--- config.mk ---
export PLATFORM = asap7
export DESIGN_NAME = rx_frame_ctrl
export DESIGN_NICKNAME = d
export VERILOG_FILES = /design/src/rtl/rx_frame_ctrl.sv
export SDC_FILE = /design/constraint.sdc
export NUM_CORES = 1
export LEC_CHECK = 0
export ABC_AREA = 0
export BUFFER_PORTS_ARGS = -buffer_cell BUFx4_ASAP7_75t_R
export CAP_MARGIN = 20
export CORE_MARGIN = 2
export CORE_UTILIZATION = 39
export CORNER = BC
export DETAILED_ROUTE_END_ITERATION = 7
export GPL_ROUTABILITY_DRIVEN = 0
export PLACE_DENSITY = 0.7
export SYNTH_ARGS = -nofsm -noshare
export SYNTH_HDL_FRONTEND = slang
export SYNTH_SLANG_ARGS = --single-unit
export TNS_END_PERCENT = 10
--- constraint.sdc ---
# times in ps, capacitances in fF
create_clock -name clk -period 260 [get_ports clk]
set_clock_uncertainty 20 [all_clocks]
set_input_delay 52 -clock clk [delete_from_list [all_inputs] [get_ports clk]]
set_output_delay 52 -clock clk [all_outputs]
set_load 5 [all_outputs]
--- src/rtl/rx_frame_ctrl.sv ---
// GMII receive framing controller: tracks preamble/SFD, counts frame bytes,
// classifies each frame and hands a status record downstream via valid/ready.
module rx_frame_ctrl #(
   parameter int MIN_FRAME_LEN = 64,
   parameter int MAX_FRAME_LEN = 1518,
   parameter int LEN_W         = 11
) (
   input  logic             clk,
   input  logic             rst,
   input  logic             gmii_rx_valid_i,
   input  logic [7:0]       gmii_rx_data_i,
   input  logic             fcs_error_i,
   output logic             status_valid_o,
   input  logic             status_ready_i,
   output logic             status_good_o,
   output logic             status_fcs_err_o,
   output logic             status_runt_o,
   output logic             status_giant_o,
   output logic [LEN_W-1:0] status_len_o,
   output logic [31:0]      frames_good_cnt_o,
   output logic [31:0]      frames_bad_cnt_o,
   output logic [15:0]      status_drop_cnt_o,
   output logic [15:0]      preamble_err_cnt_o
);

   typedef enum logic [1:0] {S_IDLE, S_PREAMBLE, S_FRAME, S_DROP} state_e;

   localparam logic [7:0]       PRE_BYTE = 8'h55;
   localparam logic [7:0]       SFD_BYTE = 8'hD5;
   localparam logic [LEN_W-1:0] MIN_LEN  = LEN_W'(MIN_FRAME_LEN);
   localparam logic [LEN_W-1:0] MAX_LEN  = LEN_W'(MAX_FRAME_LEN);
   localparam logic [LEN_W-1:0] LEN_SAT  = '1;

   function automatic logic [15:0] sat_inc16(input logic [15:0] v);
      return (v == 16'hFFFF) ? v : v + 16'd1;
   endfunction

   state_e           state_q, state_d;
   logic [LEN_W-1:0] len_q, len_d;
   logic             st_valid_q, st_valid_d;
   logic             st_good_q, st_good_d;
   logic             st_fcs_q, st_fcs_d;
   logic             st_runt_q, st_runt_d;
   logic             st_giant_q, st_giant_d;
   logic [LEN_W-1:0] st_len_q, st_len_d;
   logic [31:0]      good_cnt_q, good_cnt_d;
   logic [31:0]      bad_cnt_q, bad_cnt_d;
   logic [15:0]      drop_cnt_q, drop_cnt_d;
   logic [15:0]      pre_err_cnt_q, pre_err_cnt_d;

   logic capture;
   logic cap_runt, cap_giant, cap_good;

   assign cap_runt  = (len_q < MIN_LEN);
   assign cap_giant = (len_q > MAX_LEN);
   assign cap_good  = !(fcs_error_i || cap_runt || cap_giant);

   always_comb begin
      state_d       = state_q;
      len_d         = len_q;
      pre_err_cnt_d = pre_err_cnt_q;
      capture       = 1'b0;

      unique case (state_q)
         S_IDLE: begin
            if (gmii_rx_valid_i) begin
               if (gmii_rx_data_i == PRE_BYTE) begin
                  state_d = S_PREAMBLE;
               end else begin
                  state_d       = S_DROP;
                  pre_err_cnt_d = sat_inc16(pre_err_cnt_q);
               end
            end
         end
         S_PREAMBLE: begin
            if (!gmii_rx_valid_i) begin
               state_d       = S_IDLE;
               pre_err_cnt_d = sat_inc16(pre_err_cnt_q);
            end else if (gmii_rx_data_i == SFD_BYTE) begin
               state_d = S_FRAME;
               len_d   = '0;
            end else if (gmii_rx_data_i != PRE_BYTE) begin
               state_d       = S_DROP;
               pre_err_cnt_d = sat_inc16(pre_err_cnt_q);
            end
         end
         S_FRAME: begin
            if (gmii_rx_valid_i) begin
               len_d = (len_q == LEN_SAT) ? len_q : len_q + 1'b1;
            end else begin
               state_d = S_IDLE;
               capture = 1'b1;
            end
         end
         S_DROP: begin
            if (!gmii_rx_valid_i) state_d = S_IDLE;
         end
         default: state_d = S_IDLE;
      endcase
   end

   // A capture arriving while the held status is stalled is discarded, not queued.
   always_comb begin
      st_valid_d = st_valid_q;
      st_good_d  = st_good_q;
      st_fcs_d   = st_fcs_q;
      st_runt_d  = st_runt_q;
      st_giant_d = st_giant_q;
      st_len_d   = st_len_q;
      good_cnt_d = good_cnt_q;
      bad_cnt_d  = bad_cnt_q;
      drop_cnt_d = drop_cnt_q;

      if (st_valid_q && status_ready_i) st_valid_d = 1'b0;

      if (capture) begin
         if (cap_good) good_cnt_d = good_cnt_q + 32'd1;
         else          bad_cnt_d  = bad_cnt_q + 32'd1;

         if (!st_valid_q || status_ready_i) begin
            st_valid_d = 1'b1;
            st_good_d  = cap_good;
            st_fcs_d   = fcs_error_i;
            st_runt_d  = cap_runt;
            st_giant_d = cap_giant;
            st_len_d   = len_q;
         end else begin
            drop_cnt_d = sat_inc16(drop_cnt_q);
         end
      end
   end

   // NOTE: state registers use non-blocking assignment only; all next-state math is in always_comb.
   always_ff @(posedge clk) begin
      if (rst) begin
         state_q       <= S_IDLE;
         len_q         <= '0;
         st_valid_q    <= 1'b0;
         st_good_q     <= 1'b0;
         st_fcs_q      <= 1'b0;
         st_runt_q     <= 1'b0;
         st_giant_q    <= 1'b0;
         st_len_q      <= '0;
         good_cnt_q    <= '0;
         bad_cnt_q     <= '0;
         drop_cnt_q    <= '0;
         pre_err_cnt_q <= '0;
      end else begin
         state_q       <= state_d;
         len_q         <= len_d;
         st_valid_q    <= st_valid_d;
         st_good_q     <= st_good_d;
         st_fcs_q      <= st_fcs_d;
         st_runt_q     <= st_runt_d;
         st_giant_q    <= st_giant_d;
         st_len_q      <= st_len_d;
         good_cnt_q    <= good_cnt_d;
         bad_cnt_q     <= bad_cnt_d;
         drop_cnt_q    <= drop_cnt_d;
         pre_err_cnt_q <= pre_err_cnt_d;
      end
   end

   assign status_valid_o     = st_valid_q;
   assign status_good_o      = st_good_q;
   assign status_fcs_err_o   = st_fcs_q;
   assign status_runt_o      = st_runt_q;
   assign status_giant_o     = st_giant_q;
   assign status_len_o       = st_len_q;
   assign frames_good_cnt_o  = good_cnt_q;
   assign frames_bad_cnt_o   = bad_cnt_q;
   assign status_drop_cnt_o  = drop_cnt_q;
   assign preamble_err_cnt_o = pre_err_cnt_q;

endmodule
## Word level (Yosys, flattened, before mapping)

Cells that the tools add are included.

- Register bits: 125
- Latch bits: 0
- Bits in writable memories: 0
- Bits in read-only memories: 0
- Input port bits: 13
- Output and inout port bits: 112
- Word-level logic and storage cells: 82
- Memories kept: 0

- Add/subtract/negate cells: 5
- $mul: 0
- Divide/modulo/power cells: 0
- Magnitude comparators: 2
- Equality and inequality tests: 19
- Shift operators: 0
- Mux-type cells: 24
- Bitwise gates (word level): 3
- Reductions and logical operators: 17

Operators by type and width:

| kind | count |
|---|---|
| $mux W16 | 6 |
| $add A32 B1 Y32 const B | 2 |
| $mux W11 | 4 |
| $add A16 B1 Y16 const B | 2 |
| $eq A16 B16 Y1 const B | 2 |
| $pmux W16 S2 | 1 |
| $pmux W11 S2 | 1 |
| $ne A2 B2 Y1 const B | 7 |
| $mux W2 | 6 |
| $add A11 B1 Y11 const B | 1 |
| $eq A11 B11 Y1 const B | 1 |
| $gt A11 B11 Y1 const B | 1 |
| $lt A11 B7 Y1 const B | 1 |
| $reduce_and A5 Y1 | 2 |
| $eq A8 B7 Y1 const B | 1 |
| $eq A8 B8 Y1 const B | 1 |
| $ne A8 B7 Y1 const B | 1 |
| $ne A3 B3 Y1 const B | 2 |
| $pmux W2 S3 | 1 |
| $reduce_and A2 Y1 | 3 |
| $reduce_and A3 Y1 | 2 |
| $mux W1 | 5 |
| $eq A2 B2 Y1 const B | 2 |
| $ne A4 B4 Y1 const B | 1 |
| other kinds (8) | 14 |

## Depth between registers and ports, before layout

Gate-level depths: netlist of run 1.

- Word-level depth: 6
- Gate-level depth with buffers: 9
- Depth with buffers taken out: 6

## Least setup slack after synthesis of run 1

OpenSTA, ideal clock, no wires.

- Path type: reg2reg
- Start: reg bad_cnt_q[4] (netlist: frames_bad_cnt_o[4])
- End: reg bad_cnt_q[26] (netlist: frames_bad_cnt_o[26])
- Library setup time: 14.9 ps
- Arrival: 246.8 ps
- Data required time: 225.1 ps
- Path slack: -21.8 ps
- Stages on the path, launching flop included: 7
- Buffers on the path: 0
- Clock period less this slack: 281.8 ps
- Path through: DFFHQNx1 OR4x2 OR5x1 OR5x2 OR5x1 XNOR2x1 AND2x4

- Word-level cells in the longest chain between the ends: 1

RTL lines:

| item | RTL line | source |
|---|---|---|
| from (decl) | 47 | `logic [31:0] bad_cnt_q, bad_cnt_d;` |
| from (signal assigned) | 158 | `bad_cnt_q <= bad_cnt_d;` |
| $add A32 B1 Y32 | 118 | `else bad_cnt_d = bad_cnt_q + 32'd1;` |

Every way passes these cells.
A chain may end at the register's enable or synchronous reset.

## Worst setup path in the final report of run 1

Same ends and word-level chain as after synthesis.

==> results of run 1 <==
==> area by class of cell <==
cell class / instances / area share
Sequential cell: 125 / 0.306
Multi-Input combinational cell: 453 / 0.400
Tap cell: 112 / 0.0274
Clock buffer: 23 / 0.0449
Clock inverter: 9 / 0.00636
Timing Repair Buffer: 200 / 0.165
Inverter: 136 / 0.0500
==> cells by family after synthesis <==
| family | Yosys count | synth area share |
|---|---|---|
| buffers and inverters | 177 | 0.0967 |
| xor gates and xnor gates | 46 | 0.0801 |
| DFF | 125 | 0.392 |
| and+or+nand+nor | 313 | 0.317 |
| AOI/OAI and AO/OA | 94 | 0.114 |
==> worst paths after layout <==
kind	startpoint	endpoint	slack (ps)	cells past startpoint
hold reg to reg	status_drop_cnt_o[10]	status_drop_cnt_o[10]	25	1
setup / recovery	frames_bad_cnt_o[4]	frames_bad_cnt_o[26]	1	6
hold / removal	gmii_rx_valid_i	state_q[0]	6	3
setup reg to reg	frames_bad_cnt_o[4]	frames_bad_cnt_o[26]	1	6
==> through the flow <==
step | std cells | hold slack [ps]
2_1_floorplan | 755 | 21.6
3_3_place_gp | 1022 | 24.1
3_5_place_dp | 1022 | 24.0
4_1_cts | 1057 | 2.97
5_1_grt | 1058 | 3.17
6_report | 1058 | 5.84
==> report_power, final <==
| group | total (W) | internal, W | switching (W) | leakage [nW] |
|---|---|---|---|---|
| logic | 0.0000933 | 0.0000407 | 0.0000525 | 61.0 |
| registers | 0.000740 | 0.000736 | 0.00000404 | 20.6 |
| clock network | 0.000942 | 0.000606 | 0.000336 | 5.76 |
| total | 0.00178 | 0.00138 | 0.000393 | 87.4 |
==> critical path, delay by kind of cell, from the launching register on <==
| family | cells | cell delay (ps) |
|---|---|---|
| xor gates and xnor gates | 1 | 18 |
| DFF | 1 | 42 |
| and+or+nand+nor | 5 | 172 |
==> flip-flops by register name, summed over array words and instances, names as in the netlist <==
| register | cells |
|---|---|
| status_giant_o | 1 |
| status_valid_o | 1 |
| frames_bad_cnt_o | 32 |
| status_runt_o | 1 |
| state_q | 2 |
| status_len_o | 11 |
| frames_good_cnt_o | 32 |
| status_drop_cnt_o | 16 |
| len_q | 11 |
| status_fcs_err_o | 1 |
| preamble_err_cnt_o | 16 |
| status_good_o | 1 |
==> routing by layer <==
metal / track usage / vias to the layer above
M7: 0 / -
M6: 0 / 0
M5: 0.0146 / 0
M4: 0.0359 / 67
M3: 0.120 / 314
M2: 0.146 / 3711
M1: - / 2871
==> cells in the mapped netlist <==
cell	instances	area share
AND2x2_ASAP7_75t_R	46	0.043
AND2x4_ASAP7_75t_R	1	0.0016
AND3x1_ASAP7_75t_R	46	0.043
AND4x1_ASAP7_75t_R	5	0.0055
AND5x1_ASAP7_75t_R	2	0.0025
AO21x1_ASAP7_75t_R	20	0.019
AO31x2_ASAP7_75t_R	1	0.0025
AO32x1_ASAP7_75t_R	3	0.0038
AOI211x1_ASAP7_75t_R	2	0.0038
AOI21x1_ASAP7_75t_R	7	0.0088
AOI221x1_ASAP7_75t_R	1	0.0022
BUFx2_ASAP7_75t_R	37	0.029
BUFx3_ASAP7_75t_R	4	0.0038
DFFHQNx1_ASAP7_75t_R	125	0.39
INVx1_ASAP7_75t_R	136	0.064
NAND2x1_ASAP7_75t_R	39	0.037
NAND3x1_ASAP7_75t_R	2	0.0034
NOR2x1_ASAP7_75t_R	21	0.020
NOR3x1_ASAP7_75t_R	2	0.0034
OA211x2_ASAP7_75t_R	24	0.030
OA21x2_ASAP7_75t_R	11	0.012
OA31x2_ASAP7_75t_R	1	0.0024
OAI21x1_ASAP7_75t_R	24	0.030
OR2x2_ASAP7_75t_R	21	0.020
OR3x1_ASAP7_75t_R	52	0.049
OR3x2_ASAP7_75t_R	1	0.0011
OR3x4_ASAP7_75t_R	2	0.0028
OR4x1_ASAP7_75t_R	41	0.045
OR4x2_ASAP7_75t_R	5	0.0063
OR5x1_ASAP7_75t_R	26	0.033
OR5x2_ASAP7_75t_R	1	0.0014
XNOR2x1_ASAP7_75t_R	5	0.0094
XNOR2x2_ASAP7_75t_R	41	0.071
==> repair_timing <==
item / in CTS / in global routing
hold endpoints to repair: 2 / 0
pin swaps: 2 / 2
endpoints found under the setup margin: 8 / 3
hold buffers: 2 / 0
setup buffers: 1 / 1
resized for setup: 2 / 1
==> impl_results.md, run 1 <==
- Status: completed
- Clock root cell: BUFx4_ASAP7_75t_R
- Critical Path Fanout Max: 7
- Setup crit start kind: flop
- Critical path's largest stage delay: 49 ps
- Number of storage elements in the synthesis netlist: 125
- Pin count of the biggest net entering global routing: 42
- Total global-route track usage: 0.0646
- Amount of wire on M4 after detailed routing: 207 um
- CTS tree: built
- Total power density per cell area: 14900 nW/um2
- Total core area: 233 um2
- Remaining design rule violation count: 0
- Setup repair after global routing missed its margin: true
- Worst supply voltage drop on vdd: 0.00751 V
- Period utilization: 0.995
- Clock transition at the register clock pins on the worst setup and hold paths after CTS: 11 ps
- Top routing layer used: M5
- Portion of the post-synthesis area used by sequential elements: 0.392
- Layout cell share with drive strength beyond 1: 0.413
- Area of the multi-input gates: 47.7 um2
- Area of the mapped netlist: 93.1 um2
- Overall die area: 378 um2
- Number of pins exceeding their max-slew limit in the final report: 0
- M3 wire length: 935 um
- Share of the core filled with cells: 0.512
- CTS H-Tree Depth: 4
- Required @ worst endpoint: 296 ps
- Cell breakdown of the critical path: OR4x2 > OR5x1 > OR5x2 > OR5x1 > XNOR2x1 > AND2x4
- Final std cell area, no fill: 119 um2
- Initial DRC count: 163
- Net count after synthesis: 768
- Count of final hold-check violations: 0
- M2 wire length: 835 um
- Post-route minimum period: 259 ps
- Sequential standard cell area: 36.5 um2
- Worst-Skew Late Latency: 62 ps
- CTS Buffer Depth: 2
- Die Span Y: 19.4 um
- Count of buffers inserted at the top-level ports: 124
- Leakage power: 87.4 nW
- Relative area change from synthesis to final layout: 28.1%
- Critical-path cell with the highest stage delay: OR5x2_ASAP7_75t_R
- Number of nets in the final layout: 946
- DP Wirelength: 1.56 mm
- Commonest non-fill, non-tap cell in the layout: INVx1_ASAP7_75t_R
- Average detailed-routed wire length per instance: 1.91 um
- Overall routed net length: 2.03 mm
- Number of sinks handled by clock tree synthesis: 125
- Total of endpoints with negative setup slack in the final report: 0
- Relative slew margins: 0.777
- Worst-case setup margin in the final layout: 1.26 ps
- Number of cell rows: 56
- Worst hold path type: primary input to flop
- Wire length of the first global-routing pass: 3.23 mm
- Critical path start-end classification: flop to flop
- Vias in the first global route: 6384
- Critical path endpoint category: flop
- Peak Freq: 3860 MHz
- Pre-CTS setup slack: -9.40 ps
- Antenna fix cells: 0
- Total of max-cap violations: 0
- Final setup TNS: 0 ps
- Final-layout fill cell count: 1193
- Vias per inst: 6.58
- I/O Pins: 125
- TritonCTS Buffers: 17
- Residual overflow from global routing: 0
- Via count of the routed design: 6963
- Die extent in x: 19.4 um
- Count of unique library cells instantiated by Yosys: 33
- Sum of internal, switching and leakage power: 0.00178 W
- Worst path most repeated cell: OR5x1_ASAP7_75t_R
- Area of placed instances: 113 um2
- Number of warnings issued by yosys: 1
- Drt pass-1 iters: 3
- Post-synthesis instance total: 755
- Slew at the pin closest to its max-slew limit: 71.5 ps
- Effective utilization at floorplan: 0.400
- Post-synthesis area per instance: 0.123 um2
- Arrival time worst endpoint: 295 ps
- Count of antenna-violating nets left after detailed routing: 0
- Most used cells in the layout excluding fill and tap cells: 135 x INVx1_ASAP7_75t_R, 125 x BUFx4_ASAP7_75t_R, 124 x DFFHQNx1_ASAP7_75t_R
Note: power is estimated with default switching activity, not from simulation.
==> run 2: changes to the inputs <==
--- a/constraint.sdc
+++ b/constraint.sdc
@@ -4,3 +4,3 @@
 set_input_delay 52 -clock clk [delete_from_list [all_inputs] [get_ports clk]]
 set_output_delay 52 -clock clk [all_outputs]
-set_load 5 [all_outputs]
+set_load 2 [all_outputs]
==> run 2 against run 1 <==
Net effect: total power grew 2.1%; final cell count is 0.19% higher; maximum frequency grew 1.9%; first-iteration DRC count up 0.61%; clock power up 4.7%; critical path depth did not move; count of clock-buffer cells in the layout rose by 6; via count fell by 0.46%; utilization up 0.18 points.
==> impl_results.md, run 2 (synthesis gave the netlist of run 1 again) <==
- Internal: 0.00145 W (was 0.00138 W)
- Arrival time worst endpoint: 289 ps (was 295 ps)
- Residual overflow from global routing: 0 (unchanged)
- Total power density per cell area: 15200 nW/um2 (was 14900 nW/um2)
- Remaining design rule violation count: 0 (unchanged)
- Total core area: 233 um2 (unchanged)
- Total of max-cap violations: 0 (unchanged)
- Final-layout fill cell count: 1261 (was 1193)
- Overall routed net length: 2.00 mm (was 2.03 mm)
- CTS tree: built (unchanged)
- CTS Buffer Depth: 2 (unchanged)
- Share of the core filled with cells: 0.514 (was 0.512)
- Worst supply voltage drop on vdd: 0.00464 V (was 0.00751 V)
- TritonCTS Buffers: 17 (unchanged)
- Final standard cell count with taps included and fillers excluded: 1060 (was 1058)
- Drt pass-1 iters: 4 (was 3)
- Slew at the pin closest to its max-slew limit: 125 ps (was 71.5 ps)
- Critical path endpoint category: flop (unchanged)
- Overall die area: 378 um2 (unchanged)
- FF-to-FF path depth: 6 (unchanged)
- Total global-route track usage: 0.0633 (was 0.0646)
- Peak Freq: 3940 MHz (was 3860 MHz)
- Hold path depth: 3 (unchanged)
- Number of placed instances, taps included: 1025 (was 1022)
- Clock transition at the register clock pins on the worst setup and hold paths after CTS: 12 ps (was 11 ps)
- Worst hold-check slack: 5.89 ps (was 5.84 ps)
- Critical path start-end classification: flop to flop (unchanged)
- Critical Path Fanout Max: 7 (unchanged)
- DP Wirelength: 1.54 mm (was 1.56 mm)
- Vias per inst: 6.54 (was 6.58)
- Post-route minimum period: 254 ps (was 259 ps)
- Setup crit start kind: flop (unchanged)
- Sum of internal, switching and leakage power: 0.00181 W (was 0.00178 W)
- Count of antenna-violating nets left after detailed routing: 0 (unchanged)
- Period utilization: 0.977 (was 0.995)
- Number of sinks handled by clock tree synthesis: 125 (unchanged)
- Required @ worst endpoint: 295 ps (was 296 ps)
- Die Span Y: 19.4 um (unchanged)
- Switching power of the nets: 0.000365 W (was 0.000393 W)
- Initial DRC count: 164 (was 163)
- Average detailed-routed wire length per instance: 1.88 um (was 1.91 um)
- Clock root cell: BUFx4_ASAP7_75t_R (unchanged)
- Most used cells in the layout excluding fill and tap cells: 135 x INVx1_ASAP7_75t_R, 125 x BUFx4_ASAP7_75t_R, 125 x DFFHQNx1_ASAP7_75t_R (was 135 x INVx1_ASAP7_75t_R, 125 x BUFx4_ASAP7_75t_R, 124 x DFFHQNx1_ASAP7_75t_R)
- Wire length of the first global-routing pass: 3.18 mm (was 3.23 mm)
- Final setup TNS: 0 ps (unchanged)
- Worst hold path type: primary input to flop (unchanged)
- Number of pins exceeding their max-slew limit in the final report: 0 (unchanged)
- CTS H-Tree Depth: 4 (unchanged)
- Switching fraction of total power: 0.201 (was 0.221)
- I/O Pins: 125 (unchanged)
- Register share of total power: 0.408 (was 0.417)
- Pin count of the biggest net entering global routing: 53 (was 42)
- Layout cell share with drive strength beyond 1: 0.411 (was 0.413)
- Die extent in x: 19.4 um (unchanged)
- Commonest non-fill, non-tap cell in the layout: INVx1_ASAP7_75t_R (unchanged)
- Via count of the routed design: 6931 (was 6963)
- Number of nets in the final layout: 948 (was 946)
- Leakage power: 87.9 nW (was 87.4 nW)
- Count of buffers inserted at the top-level ports: 124 (unchanged)
- Relative area change from synthesis to final layout: 28.5% (was 28.1%)
- Setup repair after global routing missed its margin: false (was true)
- Relative slew margins: 0.609 (was 0.777)
- Worst-Skew Late Latency: 62 ps (about the same)
- Count of final hold-check violations: 0 (unchanged)
- Total of endpoints with negative setup slack in the final report: 0 (unchanged)
- Clock network power share: 0.544 (was 0.531)
- Effective utilization at floorplan: 0.400 (unchanged)
- Comb pwr share: 0.048 (was 0.053)
- # Post-CTS Setup Buffers: 0 (was 1)
- Vias in the first global route: 6485 (was 6384)
- Number of cell rows: 56 (unchanged)
- Status: completed (unchanged)
- Antenna fix cells: 0 (unchanged)
## run 2: repair_timing
action | in CTS | in global routing
gates resized for setup | 0 | 0
hold buffers | 3 | 0
endpoints found under the hold margin | 3 | 0
## run 2: critical path: stages, from the launching register on
cell,delay [ps]
DFFHQNx1_ASAP7_75t_R,38
OR4x2_ASAP7_75t_R,33
OR5x1_ASAP7_75t_R,36
OR5x2_ASAP7_75t_R,48
OR5x1_ASAP7_75t_R,39
XNOR2x1_ASAP7_75t_R,18
AND2x4_ASAP7_75t_R,14
## run 2: power by group through the flow
stage          Clock, W  Sequential, W  Combinational [W]
2_1_floorplan         0       0.000762          0.0000556
6_report       0.000986       0.000740          0.0000864
3_5_place_dp          0       0.000762          0.0000864
3_3_place_gp          0       0.000762          0.0000864
5_1_grt         0.00102       0.000740          0.0000914
4_1_cts        0.000994       0.000741          0.0000878
## run 2: final timing paths
kind	startpoint	end	slack (ps)
setup / recovery	frames_bad_cnt_o[4]	frames_bad_cnt_o[26]	6
hold / removal	gmii_rx_valid_i	state_q[0]	6
setup reg to reg	frames_bad_cnt_o[4]	frames_bad_cnt_o[26]	6
hold reg to reg	status_drop_cnt_o[10]	status_drop_cnt_o[10]	23
## run 2: final cells by class
class	count	area, um2	area share
sequential	125	36.5	0.305
clock inverter	3	0.248	0.00207
multi-input combinational	453	47.6	0.398
clock buffer	29	6.20	0.0518
tap	112	3.27	0.0273
inverter	136	5.96	0.0499
timing repair buffer	202	19.8	0.166
## run 2: stage by stage
| step | cell area [um2] | setup slack (ps) |
|---|---|---|
| 2_1_floorplan | 93.0 | -20.8 |
| 3_3_place_gp | 113 | 5.59 |
| 3_5_place_dp | 113 | 4.62 |
| 4_1_cts | 120 | 7.78 |
| 5_1_grt | 120 | 1.58 |
| 6_report | 120 | 6.01 |
## run 2: metal layers
metal / track usage / share of wire / vias to the layer above / wire [um]
M3: 0.123 / 0.47 / 317 / 938
M1: - / - / 2877 / -
M4: 0.0255 / 0.084 / 89 / 167
M6: 0 / 0 / 0 / 0
M2: 0.140 / 0.41 / 3648 / 820
M7: 0 / 0 / - / 0
M5: 0.0202 / 0.036 / 0 / 71
